This design was run with a modified .lib file in place of the original IHP SG13G2 PDK's. Gate delays, capacitances and power were changed (see the excerpt below), so these are not the results of the original IHP SG13G2. The PDK's .lef, .gds and wire RC files are unchanged.

$ cat src/rtl/fx_reg_bank.sv
// fx_reg_bank: per-slot fx-bus register bank with RW config, RO status and a sticky irq block.
// Revision: 1.0
`default_nettype none

module fx_reg_bank #(
  parameter int         NUM_CFG  = 8,
  parameter logic [7:0] CFG_BASE = 8'h80,
  parameter int         NUM_STA  = 4,
  parameter logic [7:0] STA_BASE = 8'h40,
  parameter logic [7:0] VERSION  = 8'h02
) (
  input  logic                 clk_sys,
  input  logic                 rst_n,
  input  logic [15:0]          fx_waddr,
  input  logic                 fx_wr,
  input  logic [7:0]           fx_data,
  input  logic [15:0]          fx_raddr,
  input  logic                 fx_rd,
  output logic [7:0]           fx_q,
  input  logic [5:0]           mod_id,
  output logic [NUM_CFG*8-1:0] cfg_flat,
  output logic [NUM_CFG-1:0]   cfg_wstb,
  input  logic [NUM_STA*8-1:0] sta_flat,
  input  logic [7:0]           irq_src,
  output logic                 irq_out
);

  localparam logic [7:0] ADDR_ID    = 8'h00;
  localparam logic [7:0] ADDR_VER   = 8'h01;
  localparam logic [7:0] ADDR_PEND  = 8'h10;
  localparam logic [7:0] ADDR_MASK  = 8'h11;
  localparam logic [7:0] ADDR_FORCE = 8'h12;
  localparam int         FIXED_HI   = 'h12;

  localparam int CFG_LO = int'(CFG_BASE);
  localparam int CFG_HI = CFG_LO + NUM_CFG - 1;
  localparam int STA_LO = int'(STA_BASE);
  localparam int STA_HI = STA_LO + NUM_STA - 1;

  function automatic logic [NUM_CFG*8-1:0] cfg_reset_value();
    logic [NUM_CFG*8-1:0] v;
    v = '0;
    for (int i = 0; i < NUM_CFG; i++) begin
      v[8*i +: 8] = 8'(CFG_LO + i);
    end
    return v;
  endfunction

  localparam logic [NUM_CFG*8-1:0] CFG_RST = cfg_reset_value();

  // Address map sanity, caught at elaboration.
  if (NUM_CFG < 1 || NUM_CFG > 64) begin : g_bad_num_cfg
    $error("fx_reg_bank: NUM_CFG out of range 1..64");
  end
  if (NUM_STA < 1 || NUM_STA > 32) begin : g_bad_num_sta
    $error("fx_reg_bank: NUM_STA out of range 1..32");
  end
  if (CFG_LO <= STA_HI && STA_LO <= CFG_HI) begin : g_cfg_sta_overlap
    $error("fx_reg_bank: config and status ranges overlap");
  end
  if (CFG_LO <= FIXED_HI) begin : g_cfg_fixed_overlap
    $error("fx_reg_bank: config range overlaps fixed registers 0x00-0x12");
  end
  if (STA_LO <= FIXED_HI) begin : g_sta_fixed_overlap
    $error("fx_reg_bank: status range overlaps fixed registers 0x00-0x12");
  end

  logic                 now_wr;
  logic                 now_rd;
  logic [7:0]           wreg;
  logic [7:0]           rreg;
  logic                 unused_addr_bits;

  logic [NUM_CFG*8-1:0] cfg_q, cfg_d;
  logic [NUM_CFG-1:0]   cfg_wstb_q, cfg_wstb_d;
  logic [7:0]           irq_pend_q, irq_pend_d;
  logic [7:0]           irq_mask_q, irq_mask_d;
  logic                 irq_out_q, irq_out_d;
  logic [7:0]           rdata_q, rdata_d;
  logic [7:0]           pend_clr;
  logic [7:0]           pend_force;

  assign now_wr = fx_wr & (fx_waddr[13:8] == mod_id);
  assign now_rd = fx_rd & (fx_raddr[13:8] == mod_id);
  assign wreg   = fx_waddr[7:0];
  assign rreg   = fx_raddr[7:0];
  assign unused_addr_bits = ^{fx_waddr[15:14], fx_raddr[15:14]};

  always_comb begin
    cfg_d      = cfg_q;
    cfg_wstb_d = '0;
    irq_mask_d = irq_mask_q;
    pend_clr   = '0;
    pend_force = '0;
    if (now_wr) begin
      for (int i = 0; i < NUM_CFG; i++) begin
        if (wreg == 8'(CFG_LO + i)) begin
          cfg_d[8*i +: 8] = fx_data;
          cfg_wstb_d[i]   = 1'b1;
        end
      end
      if (wreg == ADDR_PEND)  pend_clr   = fx_data;
      if (wreg == ADDR_MASK)  irq_mask_d = fx_data;
      if (wreg == ADDR_FORCE) pend_force = fx_data;
    end
    // New events are OR-ed in after the clear so a coincident set is never lost.
    irq_pend_d = (irq_pend_q & ~pend_clr) | irq_src | pend_force;
    irq_out_d  = |(irq_pend_q & irq_mask_q);
  end

  always_comb begin
    rdata_d = '0;
    if (now_rd) begin
      if (rreg == ADDR_ID)   rdata_d = {2'b00, mod_id};
      if (rreg == ADDR_VER)  rdata_d = VERSION;
      if (rreg == ADDR_PEND) rdata_d = irq_pend_q;
      if (rreg == ADDR_MASK) rdata_d = irq_mask_q;
      for (int i = 0; i < NUM_CFG; i++) begin
        if (rreg == 8'(CFG_LO + i)) rdata_d = cfg_q[8*i +: 8];
      end
      for (int j = 0; j < NUM_STA; j++) begin
        if (rreg == 8'(STA_LO + j)) rdata_d = sta_flat[8*j +: 8];
      end
    end
  end

  always_ff @(posedge clk_sys or negedge rst_n) begin
    if (!rst_n) begin
      cfg_q      <= CFG_RST;
      cfg_wstb_q <= '0;
      irq_pend_q <= '0;
      irq_mask_q <= '0;
      irq_out_q  <= 1'b0;
      rdata_q    <= '0;
    end else begin
      cfg_q      <= cfg_d;
      cfg_wstb_q <= cfg_wstb_d;
      irq_pend_q <= irq_pend_d;
      irq_mask_q <= irq_mask_d;
      irq_out_q  <= irq_out_d;
      rdata_q    <= rdata_d;
    end
  end

  assign cfg_flat = cfg_q;
  assign cfg_wstb = cfg_wstb_q;
  assign irq_out  = irq_out_q;
  assign fx_q     = rdata_q;

endmodule

`default_nettype wire
$ cat config.mk
export PLATFORM = ihp-sg13g2
export DESIGN_NAME = fx_reg_bank
export DESIGN_NICKNAME = d
export VERILOG_FILES = /design/src/rtl/fx_reg_bank.sv
export SDC_FILE = /design/constraint.sdc
export NUM_CORES = 1
export LEC_CHECK = 0
export BUFFER_PORTS_ARGS = -buffer_cell sg13g2_buf_2
export CORE_AREA = 18 18 149 152
export CTS_CLUSTER_DIAMETER = 30
export CTS_CLUSTER_SIZE = 5
export DETAILED_ROUTE_END_ITERATION = 12
export DIE_AREA = 0 0 167 170
export LIB_FILES = /design/modified/sg13g2_stdcell_typ_1p20V_25C.lib
export PLACE_DENSITY = 0.85
export SLEW_MARGIN = 20
export SYNTH_ARGS = -nofsm -noshare
export SYNTH_HDL_FRONTEND = slang
export SYNTH_SLANG_ARGS = --single-unit
$ cat constraint.sdc
create_clock -name clk_sys -period 2.82 [get_ports clk_sys]
set_clock_uncertainty 0.2 [all_clocks]
set_input_delay 0.282 -clock clk_sys [delete_from_list [all_inputs] [get_ports clk_sys]]
set_output_delay 0.282 -clock clk_sys [all_outputs]
set_load 0.005 [all_outputs]
$ cat ihp-sg13g2_excerpts/config.mk
# From ihp-sg13g2/config.mk (excerpt)
# The design's config.mk overrides what is set with ?=.
export DONT_USE_CELLS += \
sg13g2_lgcp_1 \
sg13g2_sighold \
sg13g2_slgcp_1 \
sg13g2_dfrbp_2
export CORE_MARGIN ?= 17.5
export PLACE_DENSITY ?= 0.65
export MIN_ROUTING_LAYER    ?= Metal2
export MAX_ROUTING_LAYER    ?= Metal5
$ cat ihp-sg13g2_excerpts/tech.lef
# From ihp-sg13g2/lef/sg13g2_tech.lef (excerpt)
LAYER Metal2
  TYPE ROUTING ;
  DIRECTION VERTICAL ;
  PITCH 0.48 ;
  WIDTH 0.20 ;
END Metal2
LAYER Metal3
  TYPE ROUTING ;
  DIRECTION HORIZONTAL ;
  PITCH 0.42 ;
  WIDTH 0.20 ;
END Metal3
LAYER Metal4
  TYPE ROUTING ;
  DIRECTION VERTICAL ;
  PITCH 0.48 ;
  WIDTH 0.20 ;
END Metal4
LAYER Metal5
  TYPE ROUTING ;
  DIRECTION HORIZONTAL ;
  PITCH 0.42 ;
  WIDTH 0.20 ;
END Metal5
# From ihp-sg13g2/lef/sg13g2_stdcell.lef (excerpt)
SITE CoreSite
  CLASS CORE ;
  SIZE 0.48 BY 3.78 ;
END CoreSite
$ cat ihp-sg13g2_excerpts/setRC.tcl
# From ihp-sg13g2/setRC.tcl (excerpt)
# Resistance in kohm and capacitance in pF, per um of wire. Final timing uses extracted values instead.
set_layer_rc -layer Metal2 -resistance 2.53519E-03 -capacitance 1.69121E-04
set_layer_rc -layer Metal3 -resistance 1.54329E-03 -capacitance 1.82832E-04
set_layer_rc -layer Metal4 -resistance 6.31424E-04 -capacitance 1.66454E-04
set_layer_rc -layer Metal5 -resistance 6.84051E-04 -capacitance 8.57431E-05
set_wire_rc -signal -resistance 2.07259E-03 -capacitance 1.73072E-04
set_wire_rc -clock -resistance 2.48603E-03 -capacitance 1.44812E-04
$ cat ihp-sg13g2_excerpts/modified/cells.lib
/* modified .lib (not the original values) */
/* Excerpt of the modified library that the flow read. Cells: for some kinds of gate, the type with
   the most instances after synthesis of the first run. It also covers part of the worst setup path
   after synthesis of the first run. Some of that path's arcs have their delay table, with only the
   index points near the path's slews and loads. Of an arc's conditions, only those that set its
   delay on the path are kept. The other tables are samples, cut to their first index points.
   Everything else is left out. */
/* /design/modified/sg13g2_stdcell_typ_1p20V_25C.lib (modified) */
library (sg13g2_stdcell_typ_1p20V_25C) {
  delay_model : table_lookup;
  capacitive_load_unit (1,pf);
  leakage_power_unit : "1pW";
  time_unit : "1ns";
  voltage_unit : "1V";
  nom_voltage : 1.2;
  power_lut_template (POWER_7x7ds1) {
    variable_1 : input_transition_time;
    variable_2 : total_output_net_capacitance;
  }
  lu_table_template (TIMING_DELAY_7x7ds1) {
    variable_1 : input_net_transition;
    variable_2 : total_output_net_capacitance;
  }
  power_lut_template (passive_POWER_7x1ds1) {
    variable_1 : input_transition_time;
  }
  cell (sg13g2_a21oi_1) {
    area : 9.072;
    cell_leakage_power : 100.74;
    pin (Y) {
      direction : "output";
      function : "!((A1*A2)+B1)";
      timing () {
        related_pin : "A1";
        timing_sense : negative_unate;
        timing_type : combinational;
        cell_rise (TIMING_DELAY_7x7ds1) {
          index_1 ("0.0186, 0.0966, 0.174");
          index_2 ("0.001, 0.0234, 0.039");
          values ( \
            "0.0455029, 0.173342, 0.260674", \
            "0.0704684, 0.204827, 0.29257", \
            "0.0841345, 0.231298, 0.320158" \
          );
        }
      }
    }
    pin (A1) {
      direction : "input";
      capacitance : 0.00295364;
    }
    pin (A2) {
      direction : "input";
      capacitance : 0.0029885;
    }
    pin (B1) {
      direction : "input";
      capacitance : 0.00282072;
    }
  }
  cell (sg13g2_and2_1) {
    area : 9.072;
    cell_leakage_power : 93.5748;
    pin (X) {
      direction : "output";
      function : "(A*B)";
      timing () {
        related_pin : "A";
        timing_sense : positive_unate;
        timing_type : combinational;
        cell_rise (TIMING_DELAY_7x7ds1) {
          index_1 ("0.0186, 0.0966, 0.174");
          index_2 ("0.001, 0.0234, 0.039");
          values ( \
            "0.0702754, 0.143187, 0.189512", \
            "0.104396, 0.17834, 0.224584", \
            "0.126788, 0.201607, 0.248091" \
          );
        }
      }
    }
    pin (A) {
      direction : "input";
      capacitance : 0.00233916;
    }
    pin (B) {
      direction : "input";
      capacitance : 0.00233323;
    }
  }
  cell (sg13g2_buf_1) {
    area : 7.2576;
    cell_leakage_power : 134.587;
    pin (X) {
      direction : "output";
      function : "A";
    }
    pin (A) {
      direction : "input";
      capacitance : 0.00276134;
    }
  }
  cell (sg13g2_buf_4) {
    area : 14.5152;
    pin (X) {
      direction : "output";
      function : "A";
      timing () {
        related_pin : "A";
        timing_sense : positive_unate;
        timing_type : combinational;
        cell_fall (TIMING_DELAY_7x7ds1) {
          index_1 ("0.0186, 0.0966");
          index_2 ("0.001, 0.0936, 0.156");
          values ( \
            "0.0624446, 0.126646, 0.162059", \
            "0.0998451, 0.165055, 0.200625" \
          );
        }
      }
    }
    pin (A) {
      direction : "input";
      capacitance : 0.00451662;
    }
  }
  cell (sg13g2_dfrbpq_1) {
    area : 48.9888;
    cell_leakage_power : 525.831;
    pin (Q) {
      direction : "output";
      function : "IQ";
      timing () {
        related_pin : "CLK";
        timing_sense : non_unate;
        timing_type : rising_edge;
        cell_rise (TIMING_DELAY_7x7ds1) {
          index_1 ("0.0186, 0.0966, 0.174");
          index_2 ("0.001, 0.0234");
          values ( \
            "0.157875, 0.223772", \
            "0.195822, 0.262299", \
            "0.221748, 0.288102" \
          );
        }
      }
    }
    pin (CLK) {
      direction : "input";
      capacitance : 0.00238192;
      internal_power () {
        rise_power (passive_POWER_7x1ds1) {
          index_1 ("0.0186, 0.0966, 0.174");
          values ( \
            "0.00662808, 0.0063963, 0.00641214" \
          );
        }
      }
    }
    pin (D) {
      direction : "input";
      capacitance : 0.00122087;
    }
    pin (RESET_B) {
      direction : "input";
      capacitance : 0.00437453;
    }
    ff (IQ,IQN) {
      clear : "RESET_B'";
      clocked_on : "CLK";
      next_state : "D";
    }
  }
  cell (sg13g2_inv_1) {
    area : 5.4432;
    cell_leakage_power : 49.7725;
    pin (Y) {
      direction : "output";
      function : "!(A)";
      timing () {
        related_pin : "A";
        timing_sense : negative_unate;
        timing_type : combinational;
        cell_rise (TIMING_DELAY_7x7ds1) {
          index_1 ("0.0186, 0.0966");
          index_2 ("0.001, 0.0234, 0.039");
          values ( \
            "0.0250889, 0.103574, 0.156327", \
            "0.0485967, 0.155402, 0.210257" \
          );
        }
      }
    }
    pin (A) {
      direction : "input";
      capacitance : 0.00329757;
    }
  }
  cell (sg13g2_mux2_1) {
    area : 18.144;
    cell_leakage_power : 352.265;
    pin (X) {
      direction : "output";
      function : "(!S*A0)+(S*A1)";
      timing () {
        related_pin : "S";
        timing_sense : negative_unate;
        timing_type : combinational;
        when : "(A0 * !A1)";
        cell_rise (TIMING_DELAY_7x7ds1) {
          index_1 ("0.0186, 0.0966");
          index_2 ("0.001, 0.0234, 0.039");
          values ( \
            "0.0970721, 0.155235, 0.191929", \
            "0.125045, 0.183296, 0.220001" \
          );
        }
      }
      internal_power () {
        related_pin : "S";
        rise_power (POWER_7x7ds1) {
          index_1 ("0.0186, 0.0966, 0.174");
          index_2 ("0.001, 0.0234");
          values ( \
            "0.00753372, 0.00784962", \
            "0.00745791, 0.00775779", \
            "0.00743201, 0.00767313" \
          );
        }
      }
    }
    pin (A0) {
      direction : "input";
      capacitance : 0.00241908;
    }
    pin (A1) {
      direction : "input";
      capacitance : 0.00250961;
    }
    pin (S) {
      direction : "input";
      capacitance : 0.00439377;
    }
  }
  cell (sg13g2_nand2_1) {
    area : 7.2576;
    cell_leakage_power : 79.6207;
    pin (Y) {
      direction : "output";
      function : "!(A*B)";
      timing () {
        related_pin : "A";
        timing_sense : negative_unate;
        timing_type : combinational;
        cell_rise (TIMING_DELAY_7x7ds1) {
          index_1 ("0.0186, 0.0966, 0.174");
          index_2 ("0.001, 0.0234");
          values ( \
            "0.0206734, 0.0790429", \
            "0.0397721, 0.117857", \
            "0.0493032, 0.14861" \
          );
        }
      }
    }
    pin (A) {
      direction : "input";
      capacitance : 0.00300137;
    }
    pin (B) {
      direction : "input";
      capacitance : 0.00309724;
    }
  }
  cell (sg13g2_nor2_1) {
    area : 7.2576;
    cell_leakage_power : 87.0697;
    pin (Y) {
      direction : "output";
      function : "!(A+B)";
      timing () {
        related_pin : "A";
        timing_sense : negative_unate;
        timing_type : combinational;
        cell_rise (TIMING_DELAY_7x7ds1) {
          index_1 ("0.0186, 0.0966, 0.174");
          index_2 ("0.001, 0.0234, 0.039");
          values ( \
            "0.0385921, 0.159084, 0.24168", \
            "0.0603618, 0.187717, 0.270591", \
            "0.0721906, 0.2127, 0.296632" \
          );
        }
      }
    }
    pin (A) {
      direction : "input";
      capacitance : 0.00310149;
    }
    pin (B) {
      direction : "input";
      capacitance : 0.00297744;
    }
  }
  cell (sg13g2_o21ai_1) {
    area : 9.072;
    cell_leakage_power : 176.03;
    pin (Y) {
      direction : "output";
      function : "!((A1+A2)*B1)";
      timing () {
        related_pin : "A1";
        timing_sense : negative_unate;
        timing_type : combinational;
        cell_rise (TIMING_DELAY_7x7ds1) {
          index_1 ("0.0186, 0.0966");
          index_2 ("0.001, 0.0234");
          values ( \
            "0.0721888, 0.241517", \
            "0.102976, 0.276515" \
          );
        }
      }
      internal_power () {
        related_pin : "B1";
        rise_power (POWER_7x7ds1) {
          index_1 ("0.0186, 0.0966");
          index_2 ("0.001, 0.0234, 0.039");
          values ( \
            "0.00150174, 0.00195714, 0.00195038", \
            "0.00136574, 0.00174785, 0.0017824" \
          );
        }
      }
    }
    pin (A1) {
      direction : "input";
      capacitance : 0.0032704;
    }
    pin (A2) {
      direction : "input";
      capacitance : 0.00324038;
    }
    pin (B1) {
      direction : "input";
      capacitance : 0.00311334;
    }
  }
  cell (sg13g2_or3_1) {
    area : 12.7008;
    pin (X) {
      direction : "output";
      function : "(A+B+C)";
      timing () {
        related_pin : "B";
        timing_sense : positive_unate;
        timing_type : combinational;
        cell_fall (TIMING_DELAY_7x7ds1) {
          index_1 ("0.0186, 0.0966, 0.174");
          index_2 ("0.001, 0.0234, 0.039");
          values ( \
            "0.163977, 0.25996, 0.308394", \
            "0.200028, 0.296355, 0.345311", \
            "0.226776, 0.325128, 0.374406" \
          );
        }
      }
    }
    pin (A) {
      direction : "input";
      capacitance : 0.00342438;
    }
    pin (B) {
      direction : "input";
      capacitance : 0.00333647;
    }
    pin (C) {
      direction : "input";
      capacitance : 0.00317207;
    }
  }
  cell (sg13g2_or4_1) {
    area : 14.5152;
    cell_leakage_power : 112.939;
    pin (X) {
      direction : "output";
      function : "(A+B+C+D)";
      timing () {
        related_pin : "C";
        timing_sense : positive_unate;
        timing_type : combinational;
        cell_fall (TIMING_DELAY_7x7ds1) {
          index_1 ("0.0186, 0.0966");
          index_2 ("0.001, 0.0234, 0.039");
          values ( \
            "0.212785, 0.323683, 0.37718", \
            "0.245587, 0.357303, 0.410583" \
          );
        }
      }
    }
    pin (A) {
      direction : "input";
      capacitance : 0.00341596;
    }
    pin (B) {
      direction : "input";
      capacitance : 0.00329624;
    }
    pin (C) {
      direction : "input";
      capacitance : 0.00325299;
    }
    pin (D) {
      direction : "input";
      capacitance : 0.00314462;
    }
  }
  cell (sg13g2_xnor2_1) {
    area : 14.5152;
    cell_leakage_power : 208.401;
    pin (Y) {
      direction : "output";
      function : "!(A^B)";
    }
    pin (A) {
      direction : "input";
      capacitance : 0.00539692;
    }
    pin (B) {
      direction : "input";
      capacitance : 0.00488478;
    }
  }
  cell (sg13g2_xor2_1) {
    area : 14.5152;
    pin (X) {
      direction : "output";
      function : "(A^B)";
      timing () {
        related_pin : "A";
        timing_sense : positive_unate;
        timing_type : combinational;
        when : "!B";
        cell_fall (TIMING_DELAY_7x7ds1) {
          index_1 ("0.0186, 0.0966");
          index_2 ("0.001, 0.0234");
          values ( \
            "0.142004, 0.241688", \
            "0.188863, 0.290189" \
          );
        }
      }
    }
    pin (A) {
      direction : "input";
      capacitance : 0.00551546;
    }
    pin (B) {
      direction : "input";
      capacitance : 0.00493019;
    }
  }
}
# results with the modified .lib
# [The excerpt's cells in the synthesized netlist of the first run]
[synth_cell_usage] cell_type="dfrbpq_1" count=97 total_area_um2=4751.9
[synth_cell_usage] cell_type="mux2_1" count=87 total_area_um2=1578.5
[synth_cell_usage] cell_type="inv_1" count=39 total_area_um2=212.3
[synth_cell_usage] cell_type="buf_1" count=27 total_area_um2=196.0
[synth_cell_usage] cell_type="o21ai_1" count=25 total_area_um2=226.8
[synth_cell_usage] cell_type="nand2_1" count=20 total_area_um2=145.2
[synth_cell_usage] cell_type="a21oi_1" count=17 total_area_um2=154.2
[synth_cell_usage] cell_type="nor2_1" count=13 total_area_um2=94.3
[synth_cell_usage] cell_type="xnor2_1" count=11 total_area_um2=159.7
[synth_cell_usage] cell_type="or4_1" count=9 total_area_um2=130.6
[synth_cell_usage] cell_type="and2_1" count=5 total_area_um2=45.4
[synth_cell_usage] cell_type="buf_4" count=3 total_area_um2=43.5
[synth_cell_usage] cell_type="xor2_1" count=1 total_area_um2=14.5
[synth_cell_usage] cell_type="or3_1" count=1 total_area_um2=12.7
[synth_cell_usage] cell_type="types not in the excerpt (16)" count=120 total_area_um2=1585.2
[synth_cell_usage] cell_type="all cells" count=475 total_area_um2=9350.9

# [Worst setup path after synthesis of the first run, arc by arc]
# No wires, ideal clock.
[synth_launch] path_type="input to register" input_arrival_ns=0.2820
[synth_path_arcs] cell_type="xor2_1" pins="A to X" edge_in_out="fall to fall" input_slew_ns=0.0000 output_load_pF=0.0032 arc_delay_ns=0.1405 t_out_ns=0.4225
[synth_path_arcs] cell_type="or4_1" pins="C to X" edge_in_out="fall to fall" input_slew_ns=0.0612 output_load_pF=0.0124 arc_delay_ns=0.2873 t_out_ns=0.7098
[synth_path_arcs] cell_type="or3_1" pins="B to X" edge_in_out="fall to fall" input_slew_ns=0.0922 output_load_pF=0.0043 arc_delay_ns=0.2123 t_out_ns=0.9221
[synth_path_arcs] cell_type="buf_4" pins="A to X" edge_in_out="fall to fall" input_slew_ns=0.0498 output_load_pF=0.0265 arc_delay_ns=0.0952 t_out_ns=1.0173
[synth_path_arcs] cell_type="buf_8" pins="A to X" edge_in_out="fall to fall" input_slew_ns=0.0359 output_load_pF=0.0311 arc_delay_ns=0.0819 t_out_ns=1.0992
[synth_path_arcs] cell_type="or4_1" pins="B to X" edge_in_out="fall to fall" input_slew_ns=0.0277 output_load_pF=0.0043 arc_delay_ns=0.2526 t_out_ns=1.3518
[synth_path_arcs] cell_type="buf_4" pins="A to X" edge_in_out="fall to fall" input_slew_ns=0.0599 output_load_pF=0.0348 arc_delay_ns=0.1059 t_out_ns=1.4576
[synth_path_arcs] cell_type="mux2_1" pins="S to X" edge_in_out="fall to rise" input_slew_ns=0.0421 output_load_pF=0.0012 arc_delay_ns=0.1060 t_out_ns=1.5637
[synth_path_end] t_arrival_ns=1.5637 required_time_ns=2.5024 slack_ns=0.9387

# results with the modified .lib
==> impl_metrics.csv, run 1 <==
group,metric,value,unit
status,status,"complete, but fails checks",
status,violations,"max-fanout violations",
setup_path,criticalPathCategory,"in -> reg",
place,dp.cells,646,
global_routing,antenna_found_initial,0,
synthesis,syn_area_per_cell,19.7,um2
synthesis,seq_area_frac_synth,50.8,%
die,die_h,170,um
clock_network,cts_tree,"built",
global_routing,grtUsageTotal,11.7,%
setup_path,start_kind,"primary input",
synthesis,synth_seq_cells,97,
layout,stdcell_count,711,
setup_path,rrSetupSlack,1410,ps
clock_network,cts_max_level,4,
timing,hold_viol_final,0,
routing,drt-wirelength-per-cell,35.2,um
synthesis,netlist_top_cells_count,"dfrbpq_1, mux2_1, inv_1, buf_1, o21ai_1",
timing,max_freq,459,MHz
power,p_leak,519,nW
timing,setup_viol,0,
timing,fin_crit,2180,ps
synthesis,synth_top_area_share,50.8,%
power,power_density,166,mW/mm2
clock_network,clk_latency,370,ps
clock_network,cts_num_sinks,97,
routing,num_vias,4832,
synthesis,netlist_area,0.00935,mm2
die,die_w,167,um
die,nWellTaps,0,
power,peakVddDrop,0.00172,V
layout,nFillCells,733,
setup_path,end_kind,"register",
layout,fin_nets,788,
layout,n_antenna_cell,0,
routing,remaining_drc_errors,0,
die,start_util,54.1,%
timing,rsz0062_at_grt,"no",
layout,drive_gt1_share,26.0,%
synthesis,synth.most_common_cell,"dfrbpq_1",
synthesis,synth_cell_types,30,
routing,drt-total-wl,25000,um
timing,fin_setup_tns,0,ps
clock_network,path_clk_slew,40,ps
clock_network,clock-root-buffer,"buf_4",
global_routing,grt_max_degree,17,
routing,ant_nets,0,
synthesis,synthTopCellsByArea,"dfrbpq_1, mux2_1, mux4_1",
timing,slew_violations,0,
place,dpl.hpwl,19100,um
synthesis,synthFlopType,"dfrbpq_1",
die,rows,35,
setup_path,path_max_fanout,8,
clock_network,cts-buffers-inserted,17,
run,drv_cap,0,
place,place_congestion,0.562,
synthesis,yosys.area.top_type,"dfrbpq_1",
min_path,hp-class,"in -> reg",
setup_path,cp.required,2870,ps
routing,drt-vias-per-instance,6.80,
routing,dr.first_iter.drc_count,350,
setup_path,cp_data_arrival_time,2230,ps
clock_network,cts-resized-gates,0,
timing,holdWs,15.2,ps
timing,slew-limit-headroom,81.3,%
die,io_pins,171,
synthesis,ys_warn_count,1,
global_routing,grt_pass1_wl,36300,um
die,die_area,0.0284,mm2
place,numPortBuffers,166,
die,fp.coreArea,0.0173,mm2
global_routing,gr-total-overflow,0,
timing,worst_slew_pin_slew,470,ps
clock_network,clock_path_buffers,2,
synthesis,syn_inst,475,
global_routing,grt_pass1_vias,4747,
layout,area_growth,27.1,%
routing,firstDrtPassIters,4,
timing,drv_fanout,1,
synthesis,synth_fp_nets,565,
timing,finalCritPeriodShare,77.3,%
-- cell type report --
type	count	area, um2	share of cell area (%)
clock buffers	32	501	4.21
inverters	39	212	1.79
multi-input cells	302	4070	34.2
flip-flops and latches	97	4750	40.0
repair buffers	241	2350	19.8
-- stage by stage --
step           utilization [%]  cell area, um2  setup WS, ps  power, mW
3_3_place_gp              62.8           10800           435       1.27
4_1_cts                   68.8           11900           733       1.96
6_report                  68.8           11900           641       1.97
3_5_place_dp              62.8           10800           351       1.28
2_1_floorplan                -            9350           939       1.20
5_1_grt                   68.8           11900           614       2.03
-- power breakdown --
group / switching [mW] / internal [mW]
Sequential: 0.000906 / 1.11
Combinational: 0.108 / 0.0726
Clock: 0.353 / 0.329
Total: 0.462 / 1.51
-- metal layers --
metal / wire, um / vias up / part of all wire, % / global-route usage (%)
Metal5: 0 / - / 0 / 0
Metal3: 9910 / 305 / 40 / 15.9
Metal2: 12900 / 2261 / 52 / 32.1
Metal1: - / 2266 / - / -
Metal4: 2170 / 0 / 8.7 / 1.10
-- critical path: stages --
cell and delay (ps):
buf_2 80, xor2_1 200, or4_1 360, or3_1 360, buf_1 190, or4_1 580, mux2_1 170
-- cell usage in the layout, fill, tap and decap left out, drive strengths merged --
cell and count:
nor2b 10, nor4 13, and4 2, nor2 13
mux2 87, mux4 10, a21o 1, xor2 1
nand4 18, or2 2, or4 9, a21oi 17
or3 1, xnor2 11, o21ai 25, buf 240
and2 5, nand3 16, inv 39, dfrbpq 97
nor3 3, nand2b 4, nand2 20, a221oi 8
dlygate4sd3 33, nand3b 11, a22oi 15
-- logic make-up (layout without fill, tap and decap cells) --
kind of cell	Yosys count	after routing	share of synthesized area, %
AOI/OAI and AO/OA	66	66	7.19
DFF	97	97	50.8
muxes	97	97	21.0
and+or+nand+nor	127	127	13.5
buffers and inverters	76	312	5.67
xor gates and xnor gates	12	12	1.86
-- flip-flops by register name, summed over array words and instances, names as in the netlist --
register,flops
cfg_flat,64
cfg_wstb,8
fx_q,8
irq_out,1
irq_mask_q,8
irq_pend_q,8
-- what timing repair did --
action | 4_1_cts | 5_1_grt
hold buffers | 33 | 0
endpoints found under the hold margin | 42 | 0
setup buffers | 0 | 0
-- final timing paths --
check	endpoint	from	depth (start not counted)
max	cfg_flat[26]	mod_id[1]	7
min	cfg_wstb[2]	fx_waddr[2]	3
max reg2reg	fx_q[4]	cfg_flat[28]	6
min reg2reg	cfg_flat[24]	cfg_flat[24]	1
max in group asynchronous	cfg_flat[36]	rst_n	4
min in group asynchronous	fx_q[1]	rst_n	2
No activity file was read; power rests on OpenSTA's default activity.
==> inputs of run 2 (changes only) <==
- ABC_AREA: default -> 1
- CORE_AREA: 18 18 149 152 -> 18 18 159 162
- DIE_AREA: 0 0 167 170 -> 0 0 177 180
- PLACE_DENSITY: 0.85 -> 0.81
- clock period: 2.82 -> 2.2 ns (I/O delays scaled with it)
# results with the modified .lib
==> run 2 against run 1 <==
- the flow still finishes with violations (max-fanout violations)
- area after synthesis grew 12%
- non-clock buffer count up 31
- worst hold slack improved by 2.3 ps
- cell count up 44%
- first-iteration DRC count increased by 54%
- largest cell class is now multi-input combinational cells
- largest power group unchanged
==> impl_metrics.csv, run 2 <==
group,metric,value,unit
status,status,"complete, but fails checks",
status,violations,"max-fanout violations",
power,power_frac_clock,45.1,%
layout,drive_gt1_share,21.3,%
timing,fin_crit,2050,ps
global_routing,antenna_found_initial,0,
synthesis,syn_area_per_cell,13.7,um2
clock_network,cts_tree,"built",
synthesis,synth_comb_area_leader,"simple AND/OR/NAND/NOR gates",
clock_network,clock_path_buffers,2,
die,rows,37,
routing,num_vias,6246,
synthesis,synthFlopType,"dfrbpq_1",
setup_path,rrSetupSlack,1160,ps
setup_path,end_kind,"register",
synthesis,synth.most_common_cell,"nand2_1",
die,die_h,180,um
synthesis,synthXorXnorAreaFrac,0.693,%
power,cellInternalPower,2.27,mW
global_routing,grtUsageTotal,11.7,%
global_routing,grt_pass1_vias,6000,
routing,dr.first_iter.drc_count,538,
die,fp.coreArea,0.0197,mm2
setup_path,cp_slowest_cell,"dlygate4sd3_1",
timing,worst_slew_pin_slew,357,ps
synthesis,synth_top_area_share,45.4,%
timing,fin_setup_tns,0,ps
layout,post-route-util,67.5,%
setup_path,slowest_delay,380,ps
power,p_leak,572,nW
clock_network,clock-root-buffer,"buf_8",
power,seq_power_share,47.8,%
routing,ant_nets,0,
routing,firstDrtPassIters,7,
die,nWellTaps,0,
layout,final_common_cell,"nand2_1",
power,switching_share,23.5,%
place,dp.cells,964,
global_routing,grt_max_degree,17,
clock_network,cts-buffers-inserted,17,
synthesis,synth_compound_area_share,2.62,%
synthesis,yosys-mux-area-fraction,0,%
place,place_congestion,0.514,
place,dpl.hpwl,22700,um
clock_network,path_clk_slew,30,ps
place,numPortBuffers,166,
routing,remaining_drc_errors,0,
setup_path,cp_num_buf_inv,4,
power,p_switching,699,uW
timing,slew_violations,0,
setup_path,r2r_start,"irq_pend_q[2]",
synthesis,yosys.area.top_type,"dfrbpq_1",
synthesis,seq_area_frac_synth,45.4,%
synthesis,synth_seq_cells,97,
timing,finalCritPeriodShare,93.3,%
routing,drt-wirelength-per-cell,27.7,um
die,start_util,53.3,%
timing,max_freq,487,MHz
power,power_density,224,mW/mm2
synthesis,netlist_area,0.0105,mm2
clock_network,cts_num_sinks,97,
die,die_w,177,um
layout,largest_reg_flops,64,
layout,n_antenna_cell,0,
synthesis,synth_cell_types,26,
synthesis,synth_fp_nets,857,
layout,stdcell_count,1024,
timing,rsz0062_at_grt,"no",
timing,drv_fanout,1,
timing,hold_viol_final,0,
clock_network,cts_max_level,4,
run,drv_cap,0,
setup_path,start_kind,"primary input",
synthesis,ys_warn_count,1,
clock_network,clk_latency,330,ps
power,comb_power_share,7.1,%
die,io_pins,171,
layout,layout_common_cells,"nand2_1, buf_2, dfrbpq_1",
setup_path,crit_chain,"dlygate4sd3_1, buf_2, nor2_1, nand2_2, nor2_1, nor2_1, dlygate4sd3_1, nand2_1, dlygate4sd3_1",
min_path,hp-class,"in -> reg",
layout,fin_nets,1101,
synthesis,netlist_top_cells_count,"nand2_1, dfrbpq_1, nand4_1, nor2_1, nand3_1",
global_routing,gr-total-overflow,0,
routing,drt-total-wl,28400,um
min_path,hold_start,"fx_raddr[13]",
setup_path,cp.required,2200,ps
timing,setup_viol,0,
routing,drt-vias-per-instance,6.10,
synthesis,synthTopCellsByArea,"dfrbpq_1, nand2_1, nand4_1",
power,peakVddDrop,0.00897,V
setup_path,crit_family,"buffers and inverters",
setup_path,critPathLaunch,"fx_waddr[0]",
synthesis,synth-simple-area-share,42.5,%
layout,area_growth,26.8,%
setup_path,path_max_fanout,8,
global_routing,grt_pass1_wl,42400,um
setup_path,criticalPathCategory,"in -> reg",
setup_path,cp_data_arrival_time,2060,ps
timing,slew-limit-headroom,85.8,%
die,die_area,0.0319,mm2
timing,holdWs,17.5,ps
synthesis,syn_inst,767,
==> run 2: changes by cell type in the layout (fill, tap and decap cells not counted), sizes merged, moves of 13 or more <==
cell   change
nor2b     +14
mux2      -87
buf       +36
inv       +21
a22oi     -15
nor2      +65
nor3      +13
nand3     +51
nand2    +234
nand4     +62
a21oi     -17
==> run 2: cell families after synthesis <==
kind of cell	count (synthesis)
buf+inv	107
compound gates	29
simple gates	529
xor+xnor	5
flops	97
==> run 2: timing repair <==
| action | in CTS | in global routing |
|---|---|---|
| endpoints found under the hold margin | 40 | 0 |
| hold buffers | 28 | 0 |
| endpoints found under the setup margin | 0 | 2 |
| setup buffers | 0 | 0 |
| gates resized for setup | 0 | 1 |
==> run 2: path summary, 6_finish.rpt <==
kind,to,cells past startpoint
worst max-delay path,irq_pend_q[2],9
worst min-delay path,fx_q[3],5
worst max register to register,irq_pend_q[2],3
worst min register to register,cfg_flat[39],2
max in group asynchronous,cfg_wstb[6],5
min in group asynchronous,irq_mask_q[3],2
==> run 2: power groups by stage <==
stage | clock network (mW) | registers [mW] | logic [mW]
2_1_floorplan | 0 | 1.44 | 0.0778
3_3_place_gp | 0 | 1.43 | 0.182
3_5_place_dp | 0 | 1.43 | 0.185
4_1_cts | 1.35 | 1.42 | 0.206
6_report | 1.34 | 1.42 | 0.210
5_1_grt | 1.42 | 1.42 | 0.230
==> run 2: per-stage QoR <==
step | worst slack [ps] | instance area, um2 | power [mW]
final | 147 | 13300 | 2.97
after global placement | 417 | 12000 | 1.62
after global routing | 30.4 | 13300 | 3.07
after CTS | 139 | 13300 | 2.98
after floorplan | 923 | 10500 | 1.51
after detailed placement | 389 | 12000 | 1.62
==> run 2: worst reg2reg max path, stage delays in order (launching register included) <==
cell and delay [ps]:
dfrbpq_1 210, o21ai_1 60, nand2_1 70, dlygate4sd3_1 380
==> run 2: layout make-up <==
class | count | area [um2]
timing repair buffer | 272 | 2540
sequential | 97 | 4750
inverter | 60 | 336
fill | 996 | 6380
multi-input combinational | 563 | 4800
clock buffer | 32 | 858
==> run 2: layer usage <==
metal	GRT usage (%)	routed length, um	vias up
Metal1	-	-	3104
Metal2	29.4	13800	2844
Metal4	0.414	1850	4
Metal5	0	44	-
Metal3	18.3	12800	294
==> inputs of run 3 (changes only) <==
==> constraint.sdc (replaced) <==
create_clock -name clk_sys -period 2.2 [get_ports clk_sys]
set_clock_uncertainty 0.2 [all_clocks]
set_input_delay 0.55 -clock clk_sys [delete_from_list [all_inputs] [get_ports clk_sys]]
set_output_delay 0.55 -clock clk_sys [all_outputs]
set_load 0.005 [all_outputs]
# results with the modified .lib
==> run 3 against run 2 <==
- die area unchanged
- the run still ends with max-fanout violations unresolved
- register-to-register slack worse by 30 ps
- largest power group unchanged
- critical path type unchanged
- sequential power barely moved
- clock power about the same
- combinational power fell by 8%
- non-clock buffer count decreased by 21
- core utilization shrank 2.0 points
- total power down 0.29%
==> impl_metrics.csv, run 3 (same netlist as run 2, synthesis figures left out) <==
group,metric,value,unit
status,status,"complete, but fails checks",
status,violations,"max-fanout violations",
power,switching_share,23.8,%
clock_network,cts_max_level,4,
clock_network,postCtsHoldBufs,0,
timing,slew-limit-headroom,84.1,%
global_routing,antenna_found_initial,0,
power,seq_power_share,48.0,%
setup_path,r2r-end,"fx_q[0]",
clock_network,cts_setup_buffers,0,
min_path,whs_endpoint,"cfg_flat[25]",
layout,n_antenna_cell,0,
place,numPortBuffers,166,
power,comb_power_share,6.5,%
timing,setup_viol,0,
layout,post-route-util,65.5,%
routing,dr.first_iter.drc_count,533,
power,peakVddDrop,0.0142,V
clock_network,clock-root-buffer,"buf_8",
layout,final_common_cell,"nand2_1",
timing,worst_slew_pin_slew,398,ps
global_routing,gr-total-overflow,0,
clock_network,cts-buffers-inserted,17,
setup_path,path_max_fanout,8,
timing,fin_crit,1800,ps
setup_path,slowest_delay,280,ps
routing,firstDrtPassIters,5,
global_routing,grtUsageTotal,12.0,%
layout,area_growth,23.0,%
setup_path,criticalPathCategory,"in -> reg",
die,io_pins,171,
setup_path,crit_chain,"buf_2, nand2_2, inv_2, nor2_1, nor2_1, nand2_2, nor3_2, buf_1, nand3_1, buf_1, nand2_1, nand2_1",
setup_path,r2r_start,"cfg_flat[8]",
min_path,min_path_cells,2,
routing,drt-wirelength-per-cell,28.8,um
power,power_density,230,mW/mm2
layout,stdcell_count,1003,
routing,drt-vias-per-instance,6.12,
power,p_switching,705,uW
setup_path,start_kind,"primary input",
power,p_leak,585,nW
die,start_util,53.3,%
die,die_h,180,um
setup_path,r2r_cells,7,
layout,nFillCells,1040,
timing,holdWs,82.0,ps
clock_network,clk_latency,320,ps
place,dp.cells,971,
timing,finalCritPeriodShare,81.9,%
die,die_area,0.0319,mm2
run,drv_cap,0,
routing,drt-total-wl,28800,um
timing,hold_viol_final,0,
routing,wl_metal4,2010,um
die,die_w,177,um
setup_path,end_kind,"register",
clock_network,cts_tree,"built",
clock_network,cts_num_sinks,97,
min_path,hold_start,"cfg_flat[25]",
die,fp.coreArea,0.0197,mm2
place,place_congestion,0.497,
timing,fin_setup_tns,0,ps
layout,layout_common_cells,"nand2_1, buf_2, dfrbpq_1",
power,fin_total_pwr,2.96,mW
die,rows,37,
layout,drive_gt1_share,22.1,%
die,nWellTaps,0,
timing,max_freq,555,MHz
power,power_frac_clock,45.5,%
routing,metal2Wirelength,14000,um
routing,remaining_drc_errors,0,
timing,slew_violations,0,
layout,fin_nets,1080,
clock_network,clock_path_buffers,2,
global_routing,grt_pass1_wl,43000,um
global_routing,grt_max_degree,17,
clock_network,cts-resized-gates,0,
setup_path,cp_slowest_cell,"nor3_2",
min_path,hp-class,"reg -> reg",
layout,largest_reg_flops,64,
setup_path,cp.required,2200,ps
power,cellInternalPower,2.26,mW
routing,num_vias,6142,
setup_path,rrSetupSlack,1130,ps
timing,drv_fanout,1,
routing,wl_metal3,12700,um
timing,rsz0062_at_grt,"no",
place,dpl.hpwl,23400,um
global_routing,grt_pass1_vias,5941,
clock_network,path_clk_slew,30,ps
routing,ant_nets,0,
setup_path,cp_data_arrival_time,1800,ps
-- run 3: area by class of cell --
class | instances | area [um2] | area share, %
repair buffers | 251 | 2140 | 16.6
clock buffers | 32 | 858 | 6.66
flip-flops and latches | 97 | 4750 | 36.9
multi-input cells | 563 | 4800 | 37.2
inverters | 60 | 336 | 2.60
-- run 3: how the worst max path moves through the flow --
stage / start / endpoint / slack (ps) / depth (start not counted)
2_1_floorplan: fx_waddr[9] / cfg_flat[23] / 590 / 10
3_3_place_gp: mod_id[3] / cfg_flat[1] / 130 / 12
3_5_place_dp: mod_id[3] / cfg_flat[1] / 90 / 12
4_1_cts: mod_id[3] / cfg_flat[1] / 420 / 12
5_1_grt: mod_id[3] / cfg_flat[40] / 280 / 12
6_report: mod_id[3] / cfg_flat[1] / 400 / 12
-- run 3: per-stage QoR --
stage	setup slack, ps	cell area, um2
finish	398	12900
global route	279	12900
CTS	418	12900
detailed placement	91.5	12000
global placement	127	12000
floorplan	593	10500
-- run 3: layer usage --
| layer | track usage [%] | vias to the layer above | part of all wire [%] |
|---|---|---|---|
| Metal1 | - | 3053 | - |
| Metal3 | 18.6 | 281 | 44 |
| Metal5 | 0 | - | 0.16 |
| Metal2 | 29.9 | 2806 | 49 |
| Metal4 | 0.607 | 2 | 7.0 |
-- run 3: power by group through the flow --
stage	Combinational, mW	Clock (mW)	Sequential [mW]
after floorplan	0.0778	0	1.44
after global placement	0.184	0	1.43
after detailed placement	0.189	0	1.43
after CTS	0.191	1.35	1.42
after global routing	0.213	1.41	1.42
final	0.194	1.35	1.42
-- run 3: critical path, delay by kind of cell --
kind	cells	cell delay [ps]
buffers and inverters	4	500
AND/OR/NAND/NOR	8	750
